`config.mk`:
```
export PLATFORM = ihp-sg13g2
export DESIGN_NAME = router_psum
export DESIGN_NICKNAME = d
export VERILOG_FILES = /design/src/rtl/router_psum.sv
export SDC_FILE = /design/constraint.sdc
export NUM_CORES = 1
export LEC_CHECK = 0
export ABC_AREA = 1
export BUFFER_PORTS_ARGS = -buffer_cell sg13g2_buf_1
export CAP_MARGIN = 20
export CELL_PAD_IN_SITES_DETAIL_PLACEMENT = 1
export CELL_PAD_IN_SITES_GLOBAL_PLACEMENT = 1
export CORE_MARGIN = 22
export CORE_UTILIZATION = 45
export CTS_CLUSTER_DIAMETER = 30
export DETAILED_ROUTE_END_ITERATION = 7
export PLACE_DENSITY = 0.95
export SLEW_MARGIN = 20
export SYNTH_ARGS = -nofsm -noshare
export SYNTH_HDL_FRONTEND = slang
export SYNTH_SLANG_ARGS = --single-unit
```
`constraint.sdc`:
```
create_clock -name clk -period 2.5 [get_ports clk]
set_clock_uncertainty 0.15 [all_clocks]
set_input_delay 0.125 -clock clk [delete_from_list [all_inputs] [get_ports clk]]
set_output_delay 0.125 -clock clk [all_outputs]
set_load 0.1 [all_outputs]
```
`src/rtl/router_psum.sv`:
```
// router_psum: writes a PE's psum spad contents back to the psum GLB, optionally accumulating with stored values
module router_psum #(
    parameter int DATA_BITWIDTH      = 16,
    parameter int ADDR_BITWIDTH_GLB  = 10,
    parameter int ADDR_BITWIDTH_SPAD = 9,
    parameter int kernel_size        = 3,
    parameter int act_size           = 5,
    parameter int PSUM_SPAD_ADDR     = 0,
    parameter int PSUM_WRITE_ADDR    = 500
) (
    input  logic                          clk,
    input  logic                          reset,
    input  logic                          write_psum_ctrl,
    input  logic                          accum_en,
    output logic                          read_req_spad_psum,
    output logic [ADDR_BITWIDTH_SPAD-1:0] r_addr_spad_psum,
    input  logic [DATA_BITWIDTH-1:0]      r_data_spad_psum,
    output logic                          read_req_glb_psum,
    output logic [ADDR_BITWIDTH_GLB-1:0]  r_addr_glb_psum,
    input  logic [DATA_BITWIDTH-1:0]      r_data_glb_psum,
    output logic                          write_en_glb_psum,
    output logic [ADDR_BITWIDTH_GLB-1:0]  w_addr_glb_psum,
    output logic [DATA_BITWIDTH-1:0]      w_data_glb_psum,
    output logic                          busy,
    output logic                          done
);
    localparam int N  = (act_size - kernel_size + 1) ** 2;
    localparam int IW = N > 1 ? $clog2(N) : 1;
    typedef enum logic [2:0] {IDLE, RD_SPAD, CAP_SPAD, RD_GLB, ACCUM, WRITE, DONE} state_t;
    state_t                        state, nxt;
    logic [IW-1:0]                 idx, nxt_idx;
    logic                          accum;
    logic [DATA_BITWIDTH-1:0]      spad_val, nxt_data;
    logic [ADDR_BITWIDTH_SPAD-1:0] nxt_spad_addr;
    logic [ADDR_BITWIDTH_GLB-1:0]  nxt_glb_addr;
    // outputs are registered from the next state so they line up with the state they belong to
    always_ff @(posedge clk or negedge reset) begin
        if (!reset) begin
            state              <= IDLE;
            idx                <= '0;
            accum              <= 1'b0;
            spad_val           <= '0;
            read_req_spad_psum <= 1'b0;
            r_addr_spad_psum   <= '0;
            read_req_glb_psum  <= 1'b0;
            r_addr_glb_psum    <= '0;
            write_en_glb_psum  <= 1'b0;
            w_addr_glb_psum    <= '0;
            w_data_glb_psum    <= '0;
            busy               <= 1'b0;
            done               <= 1'b0;
        end else begin
            state <= nxt;
            idx   <= nxt_idx;
            if (state == IDLE && write_psum_ctrl) accum <= accum_en;
            if (state == CAP_SPAD) spad_val <= r_data_spad_psum;
            read_req_spad_psum <= nxt == RD_SPAD;
            if (nxt == RD_SPAD) r_addr_spad_psum <= nxt_spad_addr;
            read_req_glb_psum <= nxt == RD_GLB;
            if (nxt == RD_GLB) r_addr_glb_psum <= nxt_glb_addr;
            write_en_glb_psum <= nxt == WRITE;
            if (nxt == WRITE) begin
                w_addr_glb_psum <= nxt_glb_addr;
                w_data_glb_psum <= nxt_data;
            end
            busy <= nxt != IDLE && nxt != DONE;
            done <= nxt == DONE;
        end
    end
    always_comb begin
        nxt     = state;
        nxt_idx = idx;
        case (state)
            IDLE:     if (write_psum_ctrl) begin
                          nxt     = RD_SPAD;
                          nxt_idx = '0;
                      end
            RD_SPAD:  nxt = CAP_SPAD;
            CAP_SPAD: nxt = accum ? RD_GLB : WRITE;
            RD_GLB:   nxt = ACCUM;
            ACCUM:    nxt = WRITE;
            WRITE:    if (idx == IW'(N - 1)) nxt = DONE;
                      else begin
                          nxt     = RD_SPAD;
                          nxt_idx = idx + 1'b1;
                      end
            DONE:     nxt = IDLE;
            default:  nxt = IDLE;
        endcase
    end
    // the GLB read data is valid during ACCUM, so the sum goes straight into the write-data register
    always_comb begin
        nxt_spad_addr = ADDR_BITWIDTH_SPAD'(PSUM_SPAD_ADDR) + ADDR_BITWIDTH_SPAD'(nxt_idx);
        nxt_glb_addr  = ADDR_BITWIDTH_GLB'(PSUM_WRITE_ADDR) + ADDR_BITWIDTH_GLB'(nxt_idx);
        nxt_data      = state == ACCUM ? spad_val + r_data_glb_psum : r_data_spad_psum;
    end
endmodule

```
# [Yosys cells after proc, flatten, opt, wreduce, memory -nomap -nowiden]
# Index checks and enable logic that the tools add are counted.
[word_totals] register_bits=69 inputBits=36 output_inout_bits=50 wordCells=39
[op_classes] add_sub_neg=3 n_eq_ne=11 n_mux=8 reduce_logical=4
[ops] cell="$pmux W3 S6" n=1
[ops] cell="$add A16 B16 Y16" n=1
[ops] cell="$mux W16" n=1
[ops] cell="$eq A3 B3 Y1 const B" n=4
[ops] cell="$add A9 B4 Y10 const A" n=1
[ops] cell="$eq A3 B2 Y1 const B" n=3
[ops] cell="$mux W3" n=3
[ops] cell="$mux W4" n=2
[ops] cell="$pmux W4 S2" n=1
[ops] cell="$eq A3 B1 Y1 const B" n=2
[ops] cell="$add A4 B1 Y4 const B" n=1
[ops] cell="$eq A4 B4 Y1 const B" n=1
[ops] cell="$logic_not A3 Y1" n=1
[ops] cell="$ne A3 B3 Y1 const B" n=1
[ops] cell="$reduce_bool A3 Y1" n=1
[ops] cell="$logic_and A1 B1 Y1" n=2

# [Longest topological paths before layout]
# Gate-level depths: netlist (run 1).
[depth] ltp_word=5 depth_mapped=21 depth_no_buf=21

# [Worst setup path after synthesis (run 1)]
# No wires, ideal clock.
[synth_timing] path_kind="register to register" from="register spad_val[0]" to="register w_data_glb_psum[15]" setup_time_ns=0.120 t_arrival_ns=1.386 required_ns=2.230 slack_ns=0.844 path_stages_with_launch=22 n_path_buf=0 period_less_slack_ns=1.656 cell_sequence="dfrbpq_1 > nand2_2 > o21ai_1 > nand2_2 > nand2_2 > nand2_2 > nand2_2 > nand3_1 > nand2_2 > nand2_2 > nand2_2 > nand2_2 > nand2_2 > nand2_2 > nand3_1 > nand3_1 > nand2_2 > nand2_2 > nand2_2 > nand3_1 > nand2_1 > nand2_1"
[synth_via] elab_chain_cells=2
[synth_lines] item="start: declaration" line="33" rtl="logic [DATA_BITWIDTH-1:0] spad_val, nxt_data;"
[synth_lines] item="start signal: assignment" line="56" rtl="if (state == CAP_SPAD) spad_val <= r_data_spad_psum;"
[synth_lines] item="$add A16 B16 Y16" line="95" rtl="nxt_data = state == ACCUM ? spad_val + r_data_glb_psum : r_data_spad_psum;"
[synth_lines] item="$mux W16" line="95"
[synth_lines] item="end signal: assignment" line="64" rtl="w_data_glb_psum <= nxt_data;"
[synth_lines] item="end: declaration" line="23" rtl="output logic [DATA_BITWIDTH-1:0] w_data_glb_psum,"
# No other way between the ends.
# A chain may end at the register's enable or synchronous reset.

# [Worst setup path in the final report (run 1)]
# Same ends and word-level chain as after synthesis.

==> results of run 1 <==
-- cells in the mapped netlist --
cell / number / area (µm²)
sg13g2_xor2_1: 4 / 58.1
sg13g2_tielo: 1 / 7.26
sg13g2_nand2_2: 14 / 152
sg13g2_buf_1: 16 / 116
sg13g2_or2_2: 2 / 21.8
sg13g2_nor2b_1: 1 / 9.07
sg13g2_xnor2_1: 11 / 160
sg13g2_a21o_1: 4 / 50.8
sg13g2_nand4_1: 1 / 10.9
sg13g2_buf_2: 1 / 9.07
sg13g2_nand3_1: 11 / 99.8
sg13g2_inv_1: 56 / 305
sg13g2_mux2_1: 18 / 327
sg13g2_nor2_1: 41 / 298
sg13g2_nor3_1: 3 / 27.2
sg13g2_o21ai_1: 32 / 290
sg13g2_dfrbpq_1: 61 / 2990
sg13g2_a22oi_1: 5 / 54.2
sg13g2_nor4_1: 1 / 10.9
sg13g2_buf_8: 5 / 118
sg13g2_or2_1: 2 / 18.1
sg13g2_nand2_1: 45 / 327
sg13g2_nor2_2: 1 / 10.9
sg13g2_nand2b_1: 2 / 18.1
sg13g2_a21oi_1: 32 / 290
-- cells by family after synthesis --
| group | after synthesis | share of synthesized area |
|---|---|---|
| other cells | 1 | 0.00126 |
| mux | 18 | 0.0565 |
| buf+inv | 78 | 0.0949 |
| flops | 61 | 0.517 |
| compound gates | 73 | 0.119 |
| simple gates | 124 | 0.174 |
| xor+xnor | 15 | 0.0377 |
-- final cells by class --
| cell class | instances | area [µm²] | area share |
|---|---|---|---|
| inverter | 56 | 305 | 0.0433 |
| timing repair buffer | 121 | 1070 | 0.152 |
| clock inverter | 3 | 16.3 | 0.00232 |
| sequential | 61 | 2990 | 0.424 |
| multi-input combinational | 230 | 2230 | 0.317 |
| clock buffer | 17 | 392 | 0.0557 |
| tie | 5 | 36.3 | 0.00515 |
-- where the power goes --
| group | internal [mW] | switching, mW |
|---|---|---|
| combinational | 0.514 | 1.49 |
| clock | 0.485 | 0.289 |
| sequential | 1.86 | 0.151 |
-- how the worst min path moves through the flow --
stage | to | depth (start not counted)
2_1_floorplan | accum | 0
3_3_place_gp | w_data_glb_psum[8] | 2
3_5_place_dp | w_data_glb_psum[8] | 2
4_1_cts | w_data_glb_psum[3] | 4
5_1_grt | w_data_glb_psum[2] | 4
6_report | w_data_glb_psum[3] | 4
-- cells in the final DEF (no fill, tap or decap), types with 5 or more instances in the layout --
| cell | count |
|---|---|
| sg13g2_nand3_1 | 11 |
| sg13g2_a22oi_1 | 5 |
| sg13g2_o21ai_1 | 32 |
| sg13g2_dfrbpq_1 | 61 |
| sg13g2_tielo | 5 |
| sg13g2_dlygate4sd3_1 | 21 |
| sg13g2_inv_1 | 59 |
| sg13g2_a21oi_1 | 32 |
| sg13g2_buf_1 | 100 |
| sg13g2_nand2_2 | 14 |
| sg13g2_mux2_1 | 18 |
| sg13g2_nand2_1 | 45 |
| sg13g2_xnor2_1 | 11 |
| sg13g2_nor2_1 | 41 |
| sg13g2_buf_8 | 16 |
-- metal layers --
layer	share of wire	routed length (µm)
Metal4	0.015	194
Metal2	0.57	7510
Metal3	0.42	5550
Metal5	0.00045	6
-- worst max-delay path: stages, from the launching register on --
cell and delay, ns:
sg13g2_dfrbpq_1 0.21, sg13g2_nand2_2 0.10, sg13g2_o21ai_1 0.22, sg13g2_nand2_2 0.08, sg13g2_nand2_2 0.05, sg13g2_nand2_2 0.05
sg13g2_nand2_2 0.05, sg13g2_nand3_1 0.09, sg13g2_nand2_2 0.06, sg13g2_nand2_2 0.05, sg13g2_nand2_2 0.05, sg13g2_nand2_2 0.05
sg13g2_nand2_2 0.04, sg13g2_nand2_2 0.05, sg13g2_nand3_1 0.06, sg13g2_nand3_1 0.17, sg13g2_nand2_2 0.08, sg13g2_nand2_2 0.05
sg13g2_nand2_2 0.03, sg13g2_nand3_1 0.08, sg13g2_nand2_1 0.06, sg13g2_nand2_1 0.05
-- registers in the layout, summed over array words and instances (netlist names), 3 cells and up --
name / flops
w_data_glb_psum: 16
spad_val: 16
r_addr_spad_psum: 4
w_addr_glb_psum: 6
state: 3
idx: 4
r_addr_glb_psum: 6
==> out/qor.txt, run 1 <==
================================================================================
Metal2 usage in global routing ....................................        0.203
Fill cell instance count of the final layout ......................          859
Overall fraction of global-route tracks in use ....................       0.0759
Overall power of the completed layout .............................      4.79 mW
Layout Area Growth over Synthesis .................................        21.9%
Number of hold-repair buffers added at the cts stage ..............           21
Period Utilization, post-route ....................................        0.802
Top achievable clock speed ........................................      499 MHz
Worst Path Required ...............................................      2.57 ns
Top-level I/O count ...............................................           86
Final routed DRC violation total ..................................            0
Synth Register Bits ...............................................           61
Worst setup slack after layout ....................................     0.495 ns
Core ar. ..........................................................   12,400 µm²
Number of vias after detailed routing .............................        2,771
Final number of hold-violating endpoints ..........................            0
Max-Cap Viols .....................................................            0
CP max FO .........................................................            4
# diodes ..........................................................            0
Start point of the critical path ..................................  spad_val[0]
Gates resized, CTS repair .........................................            0
R2r worst-path depth ..............................................           21
Worst-margin pin slew .............................................     0.447 ns
Peak supply drop ..................................................     0.0109 V
Worst Hold Class .................................................. input port to flip-flop
Total wirelength of the detailed-routed design ....................      13.3 mm
Max-fanout violation count ........................................            1
Total standard cell area after synthesis ..........................     5780 µm²
R2R Path Start ....................................................  spad_val[0]
Sequential share of the synthesized area ..........................        0.517
Metal3 GRT Util ...................................................        0.111
Flop2flop setup slack .............................................      0.49 ns
Distinct cell type count after synthesis ..........................           25
Global route overflow .............................................            0
Final #Nets .......................................................          528
Die area ..........................................................   24,700 µm²
Latest clock arrival within the worst-skew pair ...................      0.34 ns
Final Instance Count excl. Fillers ................................          493
Sinks on the clock net ............................................           61
Worst slew margin relative to its limit ...........................        0.822
End point of the critical path .................................... w_data_glb_psum[15]
TritonCTS clock tree ..............................................        built
Vias in the first global route ....................................        2,996
Startpoint of the worst hold path ................................. r_data_glb_psum[3]
RePlAce Congestion ................................................        0.537
Total power divided by cell area ..................................   681 nW/µm²
Unrepaired setup endpoints after global routing ...................           no
Failing checks .................................................... fanout limit
Final setup vio count .............................................            0
Reg-to-Reg End .................................................... w_data_glb_psum[15]
Pin count of the biggest net entering global routing ..............           17
Die outline height ................................................       157 µm
Sort of element at the start of the critical path .................    flip-flop
Number of pins exceeding their max-slew limit in the final report .            0
Antenna violations before repair ..................................            0
Detail-routed net length per standard cell ........................      26.9 µm
Clock buffer depth ................................................            2
Placed Instances ..................................................          452
Total clock buffers created by CTS ................................           17
Num tapcells ......................................................            0
Average cell area after synthesis .................................     15.6 µm²
Worst setup EP type ...............................................    flip-flop
HPWL after detailed placement .....................................      10.4 mm
Post-route standard cell area excluding fillers ...................     7040 µm²
Initial detailed-routing violation count ..........................          130
IO buf count ......................................................           80
Worst setup path category ......................................... flip-flop to flip-flop
Setup slack at placement ..........................................     0.505 ns
Die Width .........................................................       157 µm
Grt peak-use layer ................................................       Metal2
Final total negative setup slack ..................................         0 ns
Time the final worst path needs with I/O delays and setup .........      2.01 ns
Metal4 usage ......................................................      0.00133
Starting utilization of the core area .............................        0.467
Wire length of the first global-routing pass ......................      20.6 mm
Antenna Violating Nets Remaining ..................................            0
Count of standard-cell rows .......................................           29
Clock-pin slew on the worst setup and hold paths ..................      0.03 ns
H-Tree Depth ......................................................            4
Post-detailed-placement cell area .................................     6290 µm²
Synth warn ........................................................            1
Layout Utilization ................................................        0.569
Status ............................................................ complete, but fails checks
Per-cell via count in the routed design ...........................         5.62
Proportion of layout cells with a drive suffix above 1 ............       0.0690
Count of TritonRoute iterations in the first routing pass .........            4
Leak ..............................................................       322 nW
Post-CTS setup buffer count .......................................            0
Worst hold slack across all endpoints .............................    0.0269 ns
Critical path data arrival time ...................................      2.07 ns
Count of mapped cells out of synthesis ............................          370
Cell at the root of the clock tree ................................ sg13g2_buf_4
================================================================================
Note: power is estimated with default switching activity, not from simulation.
==> run 2: changes to the inputs <==
CORE_UTILIZATION = 42   (was 45)
PLACE_DENSITY = 0.91   (was 0.95)
clock period = 1.9 ns   (was 2.5 ns; I/O delays follow)
==> run 2 against run 1 <==
  * Register-to-register slack got worse by 0.50 ns
  * Die area is 5.1% higher
  * Hold slack better by 0.0085 ns
  * Via count up 3.9%
  * Sequential power up 32%
  * Non-clock buffer count is 26 higher
  * Combinational power is 38% higher
  * The run ends with fanout limit, setup timing unresolved
  * Fmax up 5.1%
  * Routed wire length is 3.1% higher
==> out/qor.txt, run 2 (same netlist as run 1, synthesis figures left out) <==
================================================================================
Num tapcells ......................................................            0   unchanged
Total clock buffers created by CTS ................................           17   unchanged
Sinks on the clock net ............................................           61   unchanged
Unrepaired setup endpoints after global routing ...................          yes
Antenna Violating Nets Remaining ..................................            0   unchanged
Clock buffer depth ................................................            2   unchanged
Latest clock arrival within the worst-skew pair ...................      0.33 ns   about the same
Pin count of the biggest net entering global routing ..............           17   unchanged
Antenna violations before repair ..................................            0   unchanged
Wire length of the first global-routing pass ......................      20.4 mm   -0.67%
Period Utilization, post-route ....................................         1.00   +0.202
Time the final worst path needs with I/O delays and setup .........      1.91 ns   -0.0972 ns
CP max FO .........................................................            3   -1
Worst-margin pin slew .............................................     0.445 ns   -0.00202 ns
Worst setup EP type ...............................................    flip-flop
Max-Cap Viols .....................................................            0   unchanged
Largest registers ................................................. spad_val: 16 flops, w_data_glb_psum: 16 flops
TritonCTS clock tree ..............................................        built
Total power divided by cell area ..................................   883 nW/µm²   +30%
Die outline height ................................................       161 µm   +2.5%
Layout Area Growth over Synthesis .................................        26.3%
Post-route standard cell area excluding fillers ...................     7300 µm²   +3.6%
Final number of hold-violating endpoints ..........................            0   unchanged
Failing checks .................................................... fanout limit, setup timing
Initial detailed-routing violation count ..........................          154   +18%
Highest-count cells in the layout ignoring fill and taps .......... sg13g2_buf_1, sg13g2_inv_1, sg13g2_dfrbpq_1
Detail-routed net length per standard cell ........................      26.3 µm   -2.0%
RePlAce Congestion ................................................        0.564   +5.0%
Final setup vio count .............................................            1   +1
Max-fanout violation count ........................................            1   unchanged
Final routed DRC violation total ..................................            0   unchanged
Count of TritonRoute iterations in the first routing pass .........            4   unchanged
Number of vias after detailed routing .............................        2,880   +3.9%
Worst Hold Class .................................................. input port to flip-flop
Die area ..........................................................   26,000 µm²   +5.1%
Worst setup slack after layout ....................................  -0.00777 ns   -0.503 ns
Clock-pin slew on the worst setup and hold paths ..................      0.03 ns   about the same
Global route overflow .............................................            0   unchanged
Top achievable clock speed ........................................      524 MHz   +5.1%
Fill cell instance count of the final layout ......................          921   +7.2%
Core ar. ..........................................................   13,300 µm²   +7.4%
Number of pins exceeding their max-slew limit in the final report .            0   unchanged
Total wirelength of the detailed-routed design ....................      13.7 mm   +3.1%
Proportion of layout cells with a drive suffix above 1 ............       0.0829   +0.0139
Most common library cell in the layout ignoring fill and taps ..... sg13g2_buf_1
Status ............................................................ complete, but fails checks
Layout Utilization ................................................        0.549   -0.0200
Overall fraction of global-route tracks in use ....................       0.0704   -0.00551
Worst Path Required ...............................................      1.96 ns   -0.61 ns
Critical path data arrival time ...................................      1.97 ns   -0.10 ns
IO buf count ......................................................           80   unchanged
Worst slew margin relative to its limit ...........................        0.822   about the same
Per-cell via count in the routed design ...........................         5.55   -1.3%
HPWL after detailed placement .....................................      10.2 mm   -1.8%
Vias in the first global route ....................................        3,087   +3.0%
Worst setup path category ......................................... flip-flop to flip-flop
Die Width .........................................................       161 µm   +2.5%
Peak supply drop ..................................................     0.0116 V   +6.6%
H-Tree Depth ......................................................            4   unchanged
Count of standard-cell rows .......................................           30   +3.4%
# diodes ..........................................................            0   unchanged
Cell at the root of the clock tree ................................ sg13g2_buf_4
Leak ..............................................................       364 nW   +13%
Post-detailed-placement cell area .................................     6350 µm²   +1.0%
Final #Nets .......................................................          554   +4.9%
Starting utilization of the core area .............................        0.435   -0.0322
Top-level I/O count ...............................................           86   unchanged
Sort of element at the start of the critical path .................    flip-flop
================================================================================
## run 2: cell count changes in the layout (fill, tap and decap cells not counted), moves of 2 or more
cell | before | now
sg13g2_buf_2 | 0 | 2
sg13g2_buf_1 | 100 | 120
sg13g2_dfrbpq_1 | 61 | 58
sg13g2_dlygate4sd3_1 | 21 | 24
sg13g2_dfrbpq_2 | 0 | 3
## run 2: power breakdown
part           internal [mW]  switching (mW)  total, mW
Clock                  0.638           0.371       1.01
Sequential              2.46           0.202       2.66
Combinational          0.760            2.01       2.77
Total                   3.86            2.59       6.44
## run 2: repair_timing
| action | CTS | global route |
|---|---|---|
| hold buffers | 24 | 0 |
| setup endpoints to repair | 1 | 9 |
| pin swaps | 2 | 7 |
| setup buffers | 1 | 14 |
| resized for setup | 0 | 8 |
| endpoints found under the hold margin | 37 | 0 |
## run 2: layout make-up
class / instances / area (µm²) / area share
Inverter: 56 / 305 / 0.0418
Tie cell: 5 / 36.3 / 0.00497
Multi-Input combinational cell: 230 / 2260 / 0.309
Clock inverter: 3 / 16.3 / 0.00224
Timing Repair Buffer: 147 / 1300 / 0.178
Clock buffer: 17 / 392 / 0.0537
Sequential cell: 61 / 2990 / 0.410
## run 2: final timing paths
path                               startpoint                  end  slack, ns  cells after the start
max                               spad_val[1]  w_data_glb_psum[14]     -0.008                     20
min                        r_data_glb_psum[6]   w_data_glb_psum[6]       0.04                      5
max reg2reg                       spad_val[1]  w_data_glb_psum[14]     -0.008                     20
min reg2reg                w_data_glb_psum[5]   w_data_glb_psum[5]       0.15                      2
max in group asynchronous               reset         spad_val[13]       0.81                      4
min in group asynchronous               reset   w_addr_glb_psum[9]       0.26                      2
## run 2: through the flow
stage / cells / power (mW) / worst slack, ns / TNS (ns) / hold slack [ns]
floorplan: 374 / 4.78 / 0.244 / 0 / 0.0420
global placement: 460 / 5.18 / 0.144 / 0 / 0.118
CTS: 505 / 6.35 / 0.00233 / 0 / 0.00996
detailed placement: 460 / 5.28 / -0.0182 / -0.0182 / 0.131
finish: 519 / 6.44 / -0.00777 / -0.00777 / 0.0354
global route: 519 / 6.75 / -0.125 / -0.408 / 0.0429
## run 2: worst max-delay path, cell delays in order, from the launching register on
cell and delay, ns:
sg13g2_dfrbpq_2 0.21, sg13g2_nor2_1 0.06, sg13g2_o21ai_1 0.15, sg13g2_nand2_2 0.10
sg13g2_nand2_2 0.06, sg13g2_nand2_2 0.05, sg13g2_nand2_2 0.04, sg13g2_nand3_1 0.08
sg13g2_nand2_2 0.06, sg13g2_nand2_2 0.05, sg13g2_nand2_2 0.05, sg13g2_nand2_2 0.05
sg13g2_nand2_2 0.04, sg13g2_nand2_2 0.06, sg13g2_nand3_1 0.06, sg13g2_nand3_1 0.14
sg13g2_buf_1 0.11, sg13g2_nand3_1 0.04, sg13g2_nand2_1 0.06, sg13g2_o21ai_1 0.11
sg13g2_o21ai_1 0.06
## run 2: routing by layer
layer / GRT usage / wire [µm] / vias to the layer above
Metal2: 0.183 / 7640 / 1330
Metal5: 0 / 0 / -
Metal3: 0.108 / 5880 / 37
Metal1: - / - / 1513
Metal4: 0 / 148 / 0
